**config.mk**
```make
export PLATFORM = asap7
export DESIGN_NAME = alu_operand_loader
export DESIGN_NICKNAME = d
export VERILOG_FILES = /design/src/rtl/alu_operand_loader.sv
export SDC_FILE = /design/constraint.sdc
export NUM_CORES = 1
export LEC_CHECK = 0
export BUFFER_PORTS_ARGS = -buffer_cell BUFx2_ASAP7_75t_R
export CAP_MARGIN = 30
export CORE_UTILIZATION = 60
export CORNER = TC
export CTS_CLUSTER_SIZE = 16
export DETAILED_ROUTE_END_ITERATION = 8
export HOLD_SLACK_MARGIN = 5.0
export PLACE_DENSITY_LB_ADDON = 0.05
export SLEW_MARGIN = 20
export SYNTH_ARGS = -nofsm -noshare
export SYNTH_HDL_FRONTEND = slang
export SYNTH_SLANG_ARGS = --single-unit
```
**constraint.sdc**
```tcl
# times in ps, capacitances in fF
create_clock -name i_clk -period 360 [get_ports i_clk]
set_input_delay 36 -clock i_clk [delete_from_list [all_inputs] [get_ports i_clk]]
set_output_delay 36 -clock i_clk [all_outputs]
set_load 3 [all_outputs]
```
**src/rtl/alu_operand_loader.sv**
```systemverilog
`default_nettype none
// ============================================================================
// Module   : alu_operand_loader
// Brief    : Stages NUM_OPERANDS operands plus a mode word, then publishes the
//            whole bundle to the ALU atomically under a valid/ack handshake.
// Revision : 1.0 - initial release
// ============================================================================
module alu_operand_loader #(
    parameter  int DATA_WIDTH   = 8,
    parameter  int MODE_WIDTH   = 6,
    parameter  int NUM_OPERANDS = 2,
    localparam int BUS_WIDTH    = (DATA_WIDTH > MODE_WIDTH) ? DATA_WIDTH : MODE_WIDTH,
    localparam int IDX_WIDTH    = $clog2(NUM_OPERANDS + 1)
) (
    input  logic                               i_clk,
    input  logic                               i_reset,
    input  logic [BUS_WIDTH-1:0]               i_data_bus,
    input  logic                               i_valid,
    output logic                               o_ready,
    input  logic                               i_clear,
    input  logic                               i_ack,
    output logic [NUM_OPERANDS*DATA_WIDTH-1:0] o_operands,
    output logic [MODE_WIDTH-1:0]              o_mode,
    output logic                               o_valid,
    output logic [IDX_WIDTH-1:0]               o_index
);

    typedef enum logic [0:0] {
        FILL = 1'b0,
        WAIT = 1'b1
    } state_t;

    localparam logic [IDX_WIDTH-1:0] C_MODE_IDX = IDX_WIDTH'(NUM_OPERANDS);

    state_t                             r_state;
    state_t                             w_state_nxt;
    logic [IDX_WIDTH-1:0]               r_index;
    logic [IDX_WIDTH-1:0]               w_index_nxt;
    logic                               r_valid;
    logic                               w_valid_nxt;
    logic [DATA_WIDTH-1:0]              r_stage [NUM_OPERANDS];
    logic [MODE_WIDTH-1:0]              r_stage_mode;
    logic [NUM_OPERANDS*DATA_WIDTH-1:0] w_stage_flat;
    logic [NUM_OPERANDS*DATA_WIDTH-1:0] r_operands;
    logic [MODE_WIDTH-1:0]              r_mode;
    logic [MODE_WIDTH-1:0]              w_pub_mode;
    logic                               w_publish;
    logic                               w_accept;
    logic                               w_mode_slot;

    assign o_ready     = (r_state == FILL) && !i_reset;
    assign w_accept    = i_valid && o_ready && !i_clear;
    assign w_mode_slot = (r_index == C_MODE_IDX);

    for (genvar k = 0; k < NUM_OPERANDS; k++) begin : g_flat
        assign w_stage_flat[k*DATA_WIDTH +: DATA_WIDTH] = r_stage[k];
    end

    always_comb begin
        w_state_nxt = r_state;
        w_index_nxt = r_index;
        w_valid_nxt = r_valid;
        w_publish   = 1'b0;
        w_pub_mode  = r_stage_mode;
        if (i_clear) begin
            w_state_nxt = FILL;
            w_index_nxt = '0;
        end else begin
            case (r_state)
                FILL: begin
                    if (w_accept) begin
                        if (w_mode_slot) begin
                            // Mode word bypasses staging when the output slot is free
                            if (!r_valid || i_ack) begin
                                w_publish   = 1'b1;
                                w_pub_mode  = i_data_bus[MODE_WIDTH-1:0];
                                w_index_nxt = '0;
                            end else begin
                                w_state_nxt = WAIT;
                            end
                        end else begin
                            w_index_nxt = r_index + IDX_WIDTH'(1);
                        end
                    end
                end
                WAIT: begin
                    if (i_ack) begin
                        w_publish   = 1'b1;
                        w_index_nxt = '0;
                        w_state_nxt = FILL;
                    end
                end
                default: w_state_nxt = FILL;
            endcase
        end
        if (w_publish) begin
            w_valid_nxt = 1'b1;
        end else if (i_ack) begin
            w_valid_nxt = 1'b0;
        end
    end

    always_ff @(posedge i_clk) begin
        if (i_reset) begin
            r_state <= FILL;
            r_index <= '0;
            r_valid <= 1'b0;
        end else begin
            r_state <= w_state_nxt;
            r_index <= w_index_nxt;
            r_valid <= w_valid_nxt;
        end
    end

    always_ff @(posedge i_clk) begin
        if (i_reset) begin
            for (int k = 0; k < NUM_OPERANDS; k++) begin
                r_stage[k] <= '0;
            end
            r_stage_mode <= '0;
            r_operands   <= '0;
            r_mode       <= '0;
        end else begin
            for (int k = 0; k < NUM_OPERANDS; k++) begin
                if (w_accept && (r_index == IDX_WIDTH'(k))) begin
                    r_stage[k] <= i_data_bus[DATA_WIDTH-1:0];
                end
            end
            if (w_accept && w_mode_slot) begin
                r_stage_mode <= i_data_bus[MODE_WIDTH-1:0];
            end
            if (w_publish) begin
                r_operands <= w_stage_flat;
                r_mode     <= w_pub_mode;
            end
        end
    end

    assign o_operands = r_operands;
    assign o_mode     = r_mode;
    assign o_valid    = r_valid;
    assign o_index    = r_index;

endmodule
`default_nettype wire

```
======== After elaboration in Yosys (flattened, before gate mapping) ========
Memory sizes are Yosys's and may differ from the RTL's. A register that Yosys moved wholly into a read port is not among the register bits.
Index checks and enable logic that the tools add are counted.
storage, ports and cells
  memories ................................ 1
  bits of input ports ..................... 13
  RAM bits ................................ 16
  bits in registers ....................... 16
  word-level logic and storage cells ...... 62
  output and inout bits ................... 26
memories
  memory   depth  bits a word  read ports  clocked after memory_dff  wr ports  RTL line  text
  r_stage  2      8            2           2                         2         41        logic [DATA_WIDTH-1:0] r_stage [NUM_OPERANDS];
cells by class
  reduce and logical (&&, ||, !) cells .... 14
  $add $sub $neg .......................... 1
  bitwise logic cells ..................... 3
  mux-type cells .......................... 33
  equality and inequality tests ........... 5
operators with widths
  kind                 number
  $mux 6               5
  $mux 1               19
  $mux 8               2
  $mux 2               4
  $logic_and 1x1->1    6
  $ne 2x2->1 const B   2
  $pmux 1 s2           2
  $pmux 2 s2           1
  $logic_not 1->1      3
  $ne 3x2->1 const B   1
  $reduce_and 3->1     1
  $add 2x1->2 const B  1
  $eq 2x1->1 const B   1
  $eq 2x2->1 const B   1
  $logic_not 2->1      1
  $or 1x1->1           2
  $reduce_bool 2->1    1
  $reduce_or 2->1      1
  $logic_or 1x1->1     1
  $not 1->1            1

======== Logic depth before layout (Yosys ltp) ========
Gate-level depths: netlist of run 1.
  word-level depth ........................ 9
  depth in mapped cells ................... 5
  depth with buffers taken out ............ 4

======== Least setup slack after synthesis of run 1 ========
No wires, ideal clock.
  path kind ............................... register to register
  start point ............................. register r_state
  end point ............................... register r_state
  setup time .............................. 20.2 ps
  buffers on the path ..................... 1
  setup slack ............................. 121.4 ps
  data required time ...................... 339.8 ps
  arrival ................................. 218.4 ps
  clock period less this slack ............ 238.6 ps
  stages on the path, launching flop included .. 6
  cell sequence ........................... DFFHQNx1 INVx1 OR5x2 BUFx6f OAI21x1 AND3x2
on the way
  longest elaborated chain between the ends .. 6
RTL lines
  element                          RTL line  text
  start, declared                  35        state_t r_state;
  start signal, assigned           109       r_state <= w_state_nxt;
  $not 1->1                        -
  $logic_and 1x1->1                51        assign o_ready = (r_state == FILL) && !i_reset;
  $logic_and 1x1->1 (2 in series)  52        assign w_accept = i_valid && o_ready && !i_clear;
  $mux 1                           71        if (w_accept) begin
  $pmux 1 s2 (*)                   69        case (r_state)
Every way passes the cells marked *; elsewhere a longest branch is shown, timed or not.
A chain may end at the register's enable or synchronous reset.

======== Worst setup path in the final report of run 1 ========
  start point ............................. register r_state
  end point ............................... register r_operands[14] (netlist: o_operands[14]), read port of r_stage
on the way
  longest elaborated chain between the ends .. 7
RTL lines
  element                          RTL line  text
  $not 1->1                        -
  $logic_and 1x1->1                51
  $logic_and 1x1->1 (2 in series)  52
  $mux 1                           71
  $pmux 1 s2 (*)                   69
  $mux 1 (*)                       65        if (i_clear) begin
  end, declared                    44        logic [NUM_OPERANDS*DATA_WIDTH-1:0] r_operands;
Marked as above.

==> impl_metrics.yaml, run 1 <==
status:
  status: "finished clean"
logic_synthesis:
  syn-num-nets: 258
  synthCells: 245
  async_flop_share: 0
  synthTopCellsByCount: "DFFHQNx1 (48), INVx1 (36), AO21x1 (24), NAND2x1 (21), AND3x1 (18)"
  yosysSeqAreaShare: 0.4520
  ys.flop_type: "DFFHQNx1"
  yosysWarnings: 1
  avgSynthCellArea_sq_um: 0.1264
  synthTopCellsByArea: "DFFHQNx1 (45%), AO21x1 (6.8%), NAND2x1 (5.9%)"
  yosysTopAreaCell: "DFFHQNx1"
  synth_top_area_frac: 0.4520
  synth.cell_area_sq_um: 30.97
  yosys.cell_count.top_type: "DFFHQNx1"
  yosysUniqueCellTypes: 26
  synth.ff_latch_count: 48
final_layout:
  fin_area_sq_um: 35.78
  final_nets: 298
  fillers: 245
  syn2layout_area_growth_pct: 15.54
  final_cell_count_no_fill: 338
  final_core_util: 0.7150
  drive_above_1_share: 0.3497
  num_antenna_cells: 0
sta:
  max_freq_ghz: 3.329
  worst_pin_slew_ps: 153.0
  setup_viol: 0
  finalCritPeriodShare: 0.8345
  fin_ws_ps: 59.57
  finalHoldViolCount: 0
  setup_tns_ps: 0
  fin_skew_ps: 5.842
  final_max_slew_viol_count: 0
  slew-limit-headroom: 0.5217
  grt_setup_unrepaired: "false"
  min_period_ps: 300.4
pwr:
  p_seq_frac: 0.564
  power_switching_mw: 0.06388
  p_clk_frac: 0.368
  peakVddDrop_uv: 2988
  swShare: 0.2227
  comb_power_share: 0.068
  p_leak_nw: 35.79
  powerDensity_nw_per_um2: 8018
  internal_power_mw: 0.2230
drt:
  antenna_left: 0
  viasPerCell: 6.346
  vias: 2145
  drt_iter0_drc: 55
  drc: 0
  detail_route.wirelength_um: 522
  avgRoutedWirePerCell_um: 1.544
  firstDrtPassIters: 4
place:
  port_buffers: 38
  place_area_sq_um: 34.19
  dp_slack_ps: 61.53
  dpl.hpwl_um: 365.1
  place_inst: 323
  place_congestion: 0.5088
floorplan:
  start_util: 0.6189
  coreArea_sq_um: 50.04
  die_y_um: 9.184
  num_io_pins: 39
  dieArea_sq_um: 84.35
  fp-row-count: 26
  die_w_um: 9.184
clock_tree:
  cts.htree.levels: 2
  clock_sinks: 48
  cts-root-buf: "BUFx2"
  clock_latency_ps: 57
  cts_setup_buffers: 0
  clkTransAtPathRegs_ps: 44
  clk_path_buf_depth: 2
  cts_made_buffers: 5
  cts_tree: "built"
critical_path:
  critPathKind: "reg -> reg"
  start_kind: "flip-flop"
  crit_fanout: 24
  cp.required_ps: 416
  end_kind: "flip-flop"
  cp.arrival_ps: 356
hold_path:
  hold_path_class: "in -> reg"
job:
  maxCapViolCount: 0
global_route:
  grt_pass1_wl_um: 864
  grt_max_degree: 26
  grt_use_total: 0.07889
  gr-total-overflow: 0
  grt_pass1_vias: 1903
[layer usage]
layer  wire (um)  global-route usage  up-vias  share of wire
M1             -                   -      887              -
M2           223              0.1793     1113           0.43
M3           236              0.1486      121           0.45
M4            44             0.02634       24          0.084
M5            18             0.03103        0          0.034
M6             0                   0        0              0
M7             0                   0        -              0
[state kept, by name, indices dropped and copies added, names as in the netlist]
| register | count |
|---|---|
| o_index | 2 |
| o_mode | 6 |
| o_operands | 16 |
| o_valid | 1 |
| r_stage | 16 |
| r_stage_mode | 6 |
| r_state | 1 |
[through the flow]
| step | power [mW] | hold slack [ps] |
|---|---|---|
| 6_report | 0.2869 | 6.658 |
| 5_1_grt | 0.2928 | 5.213 |
| 4_1_cts | 0.2876 | 6.253 |
| 3_5_place_dp | 0.1873 | 66.73 |
| 3_3_place_gp | 0.1873 | 66.55 |
| 2_1_floorplan | 0.1826 | 42.95 |
[timing repair]
action,4_1_cts,5_1_grt
hold endpoints to repair,6,1
hold buffers,6,1
gates resized for setup,0,0
[cell usage in the layout (no fill, tap or decap), types with 10 or more instances in the layout]
cell type	n
AND2x2	13
NAND2x1	21
DFFHQNx1	48
OA211x2	14
NOR2x1	17
OR3x1	10
AND3x1	18
INVx1	36
BUFx2	50
AO21x1	24
[power by group through the flow]
| stage | registers [mW] | clock network, mW | logic [mW] |
|---|---|---|---|
| finish | 0.162 | 0.106 | 0.0194 |
| global route | 0.162 | 0.110 | 0.0205 |
| CTS | 0.162 | 0.106 | 0.0192 |
| detailed placement | 0.169 | 0 | 0.0181 |
| global placement | 0.169 | 0 | 0.0181 |
| floorplan | 0.169 | 0 | 0.0139 |
[critical path, stage by stage, from the launching register on]
cell and delay [ps]:
DFFHQNx1 79, AND2x2 31, AND5x2 81, NOR2x2 55, OA211x2 48
[path summary, 6_finish.rpt]
path	startpoint	endpoint	slack, ps	depth (start not counted)
hold / removal	i_data_bus[7]	r_stage[0][7]$_DFFE_PP_	7	3
setup / recovery	r_state$_SDFF_PP0_	o_operands[14]$_SDFFE_PP0P_	60	4
hold reg to reg	o_valid$_SDFFE_PP0P_	r_state$_SDFF_PP0_	67	2
setup reg to reg	r_state$_SDFF_PP0_	o_operands[14]$_SDFFE_PP0P_	60	4
[cells by family (layout without fill, tap and decap cells)]
logic type / Yosys count / count (layout) / share of synthesized area
AOI/OAI and AO/OA: 56 / 56 / 0.1860
buffers and inverters: 52 / 93 / 0.09652
DFF: 48 / 48 / 0.4520
and+or+nand+nor: 89 / 89 / 0.2655
[layout make-up]
class                      count  area (sq um)  area share
clock buffer                   7         1.006     0.02812
clock inverter                 1       0.07290    0.002037
inverter                      38         1.691     0.04727
multi-input combinational    145         13.98      0.3908
tap                           52         1.516     0.04238
timing repair buffer          47         3.514     0.09821
sequential                    48         14.00      0.3912
Power figures use the tool's default switching activity.
==> run 2, diff against run 1 <==
- CORE_UTILIZATION: 60 -> 56
- clock period: 360 -> 320 ps (I/O delays scaled with it)
==> run 2 against run 1 <==
Combinational power rose by 25%. Routed wire length rose by 3.3%. Critical path depth rose by 1. Global-route usage fell by 0.089 points. Die area rose by 5.6%. Worst setup slack got worse by 38 ps. Sequential power rose by 12%. Critical path type unchanged. Clock skew fell by 0.67 ps. Critical endpoint is now o_valid$_SDFFE_PP0P_. Highest routed layer unchanged. Core utilization fell by 3.3 points. Non-clock buffer count rose by 9. Final cell count rose by 3.3%.
==> impl_metrics.yaml, run 2 (synthesized netlist as in run 1, its figures left out) <==
status:
  status: "finished clean"
clock_tree:
  cts.htree.levels: 2
  clkTransAtPathRegs_ps: 44
  clock_latency_ps: 56
  clock_sinks: 48
  clk_path_buf_depth: 2
  cts_tree: "built"
  cts-root-buf: "BUFx2"
  cts_setup_buffers: 0
  cts_made_buffers: 5
critical_path:
  end_kind: "flip-flop"
  start_kind: "flip-flop"
  cpPeakStageDelay_ps: 79
  crit_slowest_cell: "AND5x2"
  crit_chain: "AND2x2 -> AND5x2 -> NOR2x2 -> AOI21x1 -> BUFx2"
  crit_fanout: 22
  cp.required_ps: 365
  critPathKind: "reg -> reg"
  cp.arrival_ps: 344
floorplan:
  num_io_pins: 39
  coreArea_sq_um: 53.93
  dieArea_sq_um: 89.04
  die_y_um: 9.436
  die_w_um: 9.436
  fp-row-count: 27
  start_util: 0.5742
final_layout:
  num_antenna_cells: 0
  layout_commonest_cell: "BUFx2"
  final_core_util: 0.6818
  syn2layout_area_growth_pct: 18.74
  fin_area_sq_um: 36.77
  final_cell_count_no_fill: 349
  final_nets: 307
  most-common-layout-cells: "BUFx2 (55), DFFHQNx1 (48), INVx1 (36)"
  drive_above_1_share: 0.3695
drt:
  firstDrtPassIters: 4
  detail_route.wirelength_um: 539
  drt_iter0_drc: 23
  avgRoutedWirePerCell_um: 1.544
  antenna_left: 0
  viasPerCell: 6.352
  drc: 0
  vias: 2217
sta:
  min_period_ps: 298.9
  setup_tns_ps: 0
  grt_setup_unrepaired: "false"
  fin_ws_ps: 21.14
  finalHoldViolCount: 0
  finalCritPeriodShare: 0.9339
  worst_pin_slew_ps: 100.8
  max_freq_ghz: 3.346
  setup_viol: 0
  final_max_slew_viol_count: 0
  fin_skew_ps: 5.176
  slew-limit-headroom: 0.6851
pwr:
  peakVddDrop_uv: 2766
  powerDensity_nw_per_um2: 9445
  p_leak_nw: 37.09
place:
  dpl.hpwl_um: 375.4
  dp_slack_ps: 35.18
  place_area_sq_um: 34.54
  port_buffers: 38
  place_congestion: 0.5202
  place_inst: 329
global_route:
  grt_pass1_wl_um: 881
  grt_use_total: 0.07800
  grt_max_degree: 24
  gr-total-overflow: 0
  grt_pass1_vias: 2029
job:
  maxCapViolCount: 0
hold_path:
  hold_path_class: "in -> reg"
## run 2: cell types whose count changed in the layout (fill, tap and decap cells not counted), sizes merged
cell	before	now
INV	39	38
BUF	54	64
## run 2: critical path, delay by kind of cell (launching register included)
kind / cells / cell delay [ps]
buffers and inverters: 1 / 21
AO/OA/AOI/OAI: 1 / 21
flip-flops: 1 / 78
AND/OR/NAND/NOR: 3 / 165
## run 2: cell type report
type                            instances  area, sq um
Timing Repair Buffer                   56        4.170
Clock buffer                            8        1.356
Multi-Input combinational cell        145        13.98
Inverter                               38        1.691
Fill cell                             288        17.16
Tap cell                               54        1.575
Sequential cell                        48        14.00
## run 2: worst paths after layout
path	slack [ps]	depth (start not counted)	end	from
setup / recovery	21	5	o_valid$_SDFFE_PP0P_	r_state$_SDFF_PP0_
hold / removal	11	3	o_mode[5]$_SDFFE_PP0P_	i_data_bus[5]
setup reg to reg	21	5	o_valid$_SDFFE_PP0P_	r_state$_SDFF_PP0_
hold reg to reg	66	2	r_state$_SDFF_PP0_	o_valid$_SDFFE_PP0P_
## run 2: timing repair
action | CTS | global route
hold endpoints to repair | 11 | 1
resized for setup | 0 | 0
hold buffers | 11 | 1
## run 2: power by group
group / leakage [nW] / switching, mW / total, mW / internal [mW]
combinational: 24.6 / 0.0134 / 0.0242 / 0.0107
clock: 1.91 / 0.0582 / 0.142 / 0.0834
sequential: 10.6 / 0.00147 / 0.182 / 0.180
total: 37.1 / 0.0730 / 0.347 / 0.274
## run 2: metrics by stage
stage | power (mW) | hold WS (ps)
2_1_floorplan | 0.2054 | 38.95
3_3_place_gp | 0.2116 | 57.21
3_5_place_dp | 0.2117 | 56.45
4_1_cts | 0.3482 | 5.185
5_1_grt | 0.3545 | 9.068
6_report | 0.3473 | 11.18
## run 2: per-layer routing
metal / global-route usage / vias up / wire length [um]
M1: - / 905 / -
M2: 0.1676 / 1160 / 208
M3: 0.1519 / 130 / 254
M4: 0.03469 / 22 / 58
M5: 0.02658 / 0 / 18
M6: 0 / 0 / 0
M7: 0 / - / 0
==> run 3, diff against run 2 <==
- CORE_ASPECT_RATIO: unset -> 1.4
==> run 3 against run 2 <==
Clock-buffer cell count unchanged. Critical path depth decreased by 1. Core utilization increased by 0.35 points. Sequential cell count unchanged. Sequential power about the same. Hold slack got worse by 2.7 ps. Register-to-register slack improved by 8 ps. Combinational power decreased by 2%. Fmax increased by 2.6%. Largest cell class unchanged. Largest power group unchanged.
==> impl_metrics.yaml, run 3 (synthesized netlist as in run 1, its figures left out) <==
critical_path:
  end_kind: "flip-flop"
  start_kind: "flip-flop"
  cp.arrival_ps: 350
  crit_fanout: 24
  cp.required_ps: 379
  critPathKind: "reg -> reg"
sta:
  fin_hold_ws_ps: 8.453
  setup_viol: 0
  max_freq_ghz: 3.434
  final_max_slew_viol_count: 0
  grt_setup_unrepaired: "false"
  finalHoldViolCount: 0
  finalCritPeriodShare: 0.9099
  fin_skew_ps: 5.385
  worst_pin_slew_ps: 102.7
  fin_ws_ps: 28.82
  setup_tns_ps: 0
  slew-limit-headroom: 0.6790
  min_period_ps: 291.2
final_layout:
  drive_above_1_share: 0.3608
  layout_commonest_cell: "BUFx2"
  final_nets: 303
  fillers: 326
  final_cell_count_no_fill: 355
  most-common-layout-cells: "BUFx2 (51), DFFHQNx1 (48), INVx1 (36)"
  syn2layout_area_growth_pct: 18.74
  num_antenna_cells: 0
drt:
  drt_iter0_drc: 60
  drc: 0
  firstDrtPassIters: 3
  viasPerCell: 6.101
  vias: 2166
  avgRoutedWirePerCell_um: 1.518
  detail_route.wirelength_um: 539
  antenna_left: 0
clock_tree:
  cts_resized: 0
  clock_sinks: 48
  cts-root-buf: "BUFx2"
  cts.htree.levels: 2
  cts_made_buffers: 5
  clk_path_buf_depth: 2
  cts_tree: "built"
  hold_buffers: 8
  clkTransAtPathRegs_ps: 45
  clock_latency_ps: 57
  cts_setup_buffers: 0
floorplan:
  fp-row-count: 32
  dieArea_sq_um: 89.45
  die_w_um: 8.284
  coreArea_sq_um: 53.65
  num_io_pins: 39
  start_util: 0.5772
  die_y_um: 10.80
pwr:
  powerDensity_nw_per_um2: 9452
  internal_power_mw: 0.2737
  power_switching_mw: 0.07377
  power_mw: 0.3476
  p_seq_frac: 0.522
  p_clk_frac: 0.410
  peakVddDrop_uv: 3420
  swShare: 0.2123
  comb_power_share: 0.068
  p_leak_nw: 36.75
place:
  dpl.hpwl_um: 398.4
  dp_slack_ps: 35.50
  place_inst: 339
  place_congestion: 0.5087
  port_buffers: 38
status:
  status: "finished clean"
global_route:
  grt_pass1_vias: 2101
  grt_pass1_wl_um: 905
  grt_max_degree: 25
  gr-total-overflow: 0
  grt_use_total: 0.08021
job:
  maxCapViolCount: 0
hold_path:
  hold_path_class: "in -> reg"
## run 3: cell count changes in the layout (fill, tap and decap cells not counted), sizes merged
| cell | previous run | this run |
|---|---|---|
| BUF | 64 | 60 |
## run 3: cell type report
type,count,area [sq um],area share
clock buffers,8,1.356,0.03688
repair buffers,52,3.878,0.1055
well taps,64,1.866,0.05075
multi-input cells,145,13.98,0.3803
flip-flops and latches,48,14.00,0.3806
inverters,38,1.691,0.04600
## run 3: power by group through the flow
stage / registers, mW / logic, mW / clock network, mW
after floorplan: 0.190 / 0.0156 / 0
after global placement: 0.190 / 0.0219 / 0
after detailed placement: 0.190 / 0.0219 / 0
after CTS: 0.182 / 0.0235 / 0.143
after global routing: 0.182 / 0.0249 / 0.148
final: 0.182 / 0.0236 / 0.142
## run 3: worst max-delay path, cell delays in order (launching register included)
cell      delay (ps)
DFFHQNx1          78
AND2x2            31
AND5x2            78
NOR2x2            54
OA211x2           47
## run 3: per-layer routing
metal	track usage	up-vias	part of all wire	wire length (um)
M1	-	897	-	-
M2	0.1599	1140	0.37	200
M3	0.1680	104	0.50	270
M4	0.03047	25	0.080	43
M5	0.03191	0	0.045	24
M6	0	0	0	0
M7	0	-	0	0
## run 3: path summary, 6_finish.rpt
kind                                   to                 start  slack [ps]  cells past startpoint
min reg2reg            r_state$_SDFF_PP0_  o_valid$_SDFFE_PP0P_          70                      2
min          r_stage_mode[0]$_SDFFE_PP0P_         i_data_bus[0]           8                      2
max reg2reg   o_operands[12]$_SDFFE_PP0P_    r_state$_SDFF_PP0_          29                      4
max           o_operands[12]$_SDFFE_PP0P_    r_state$_SDFF_PP0_          29                      4
## run 3: metrics by stage
step           utilization  instance area (sq um)
3_3_place_gp        0.6492                  34.83
6_report            0.6853                  36.77
3_5_place_dp        0.6492                  34.83
5_1_grt             0.6853                  36.77
2_1_floorplan            -                  30.97
4_1_cts             0.6853                  36.77
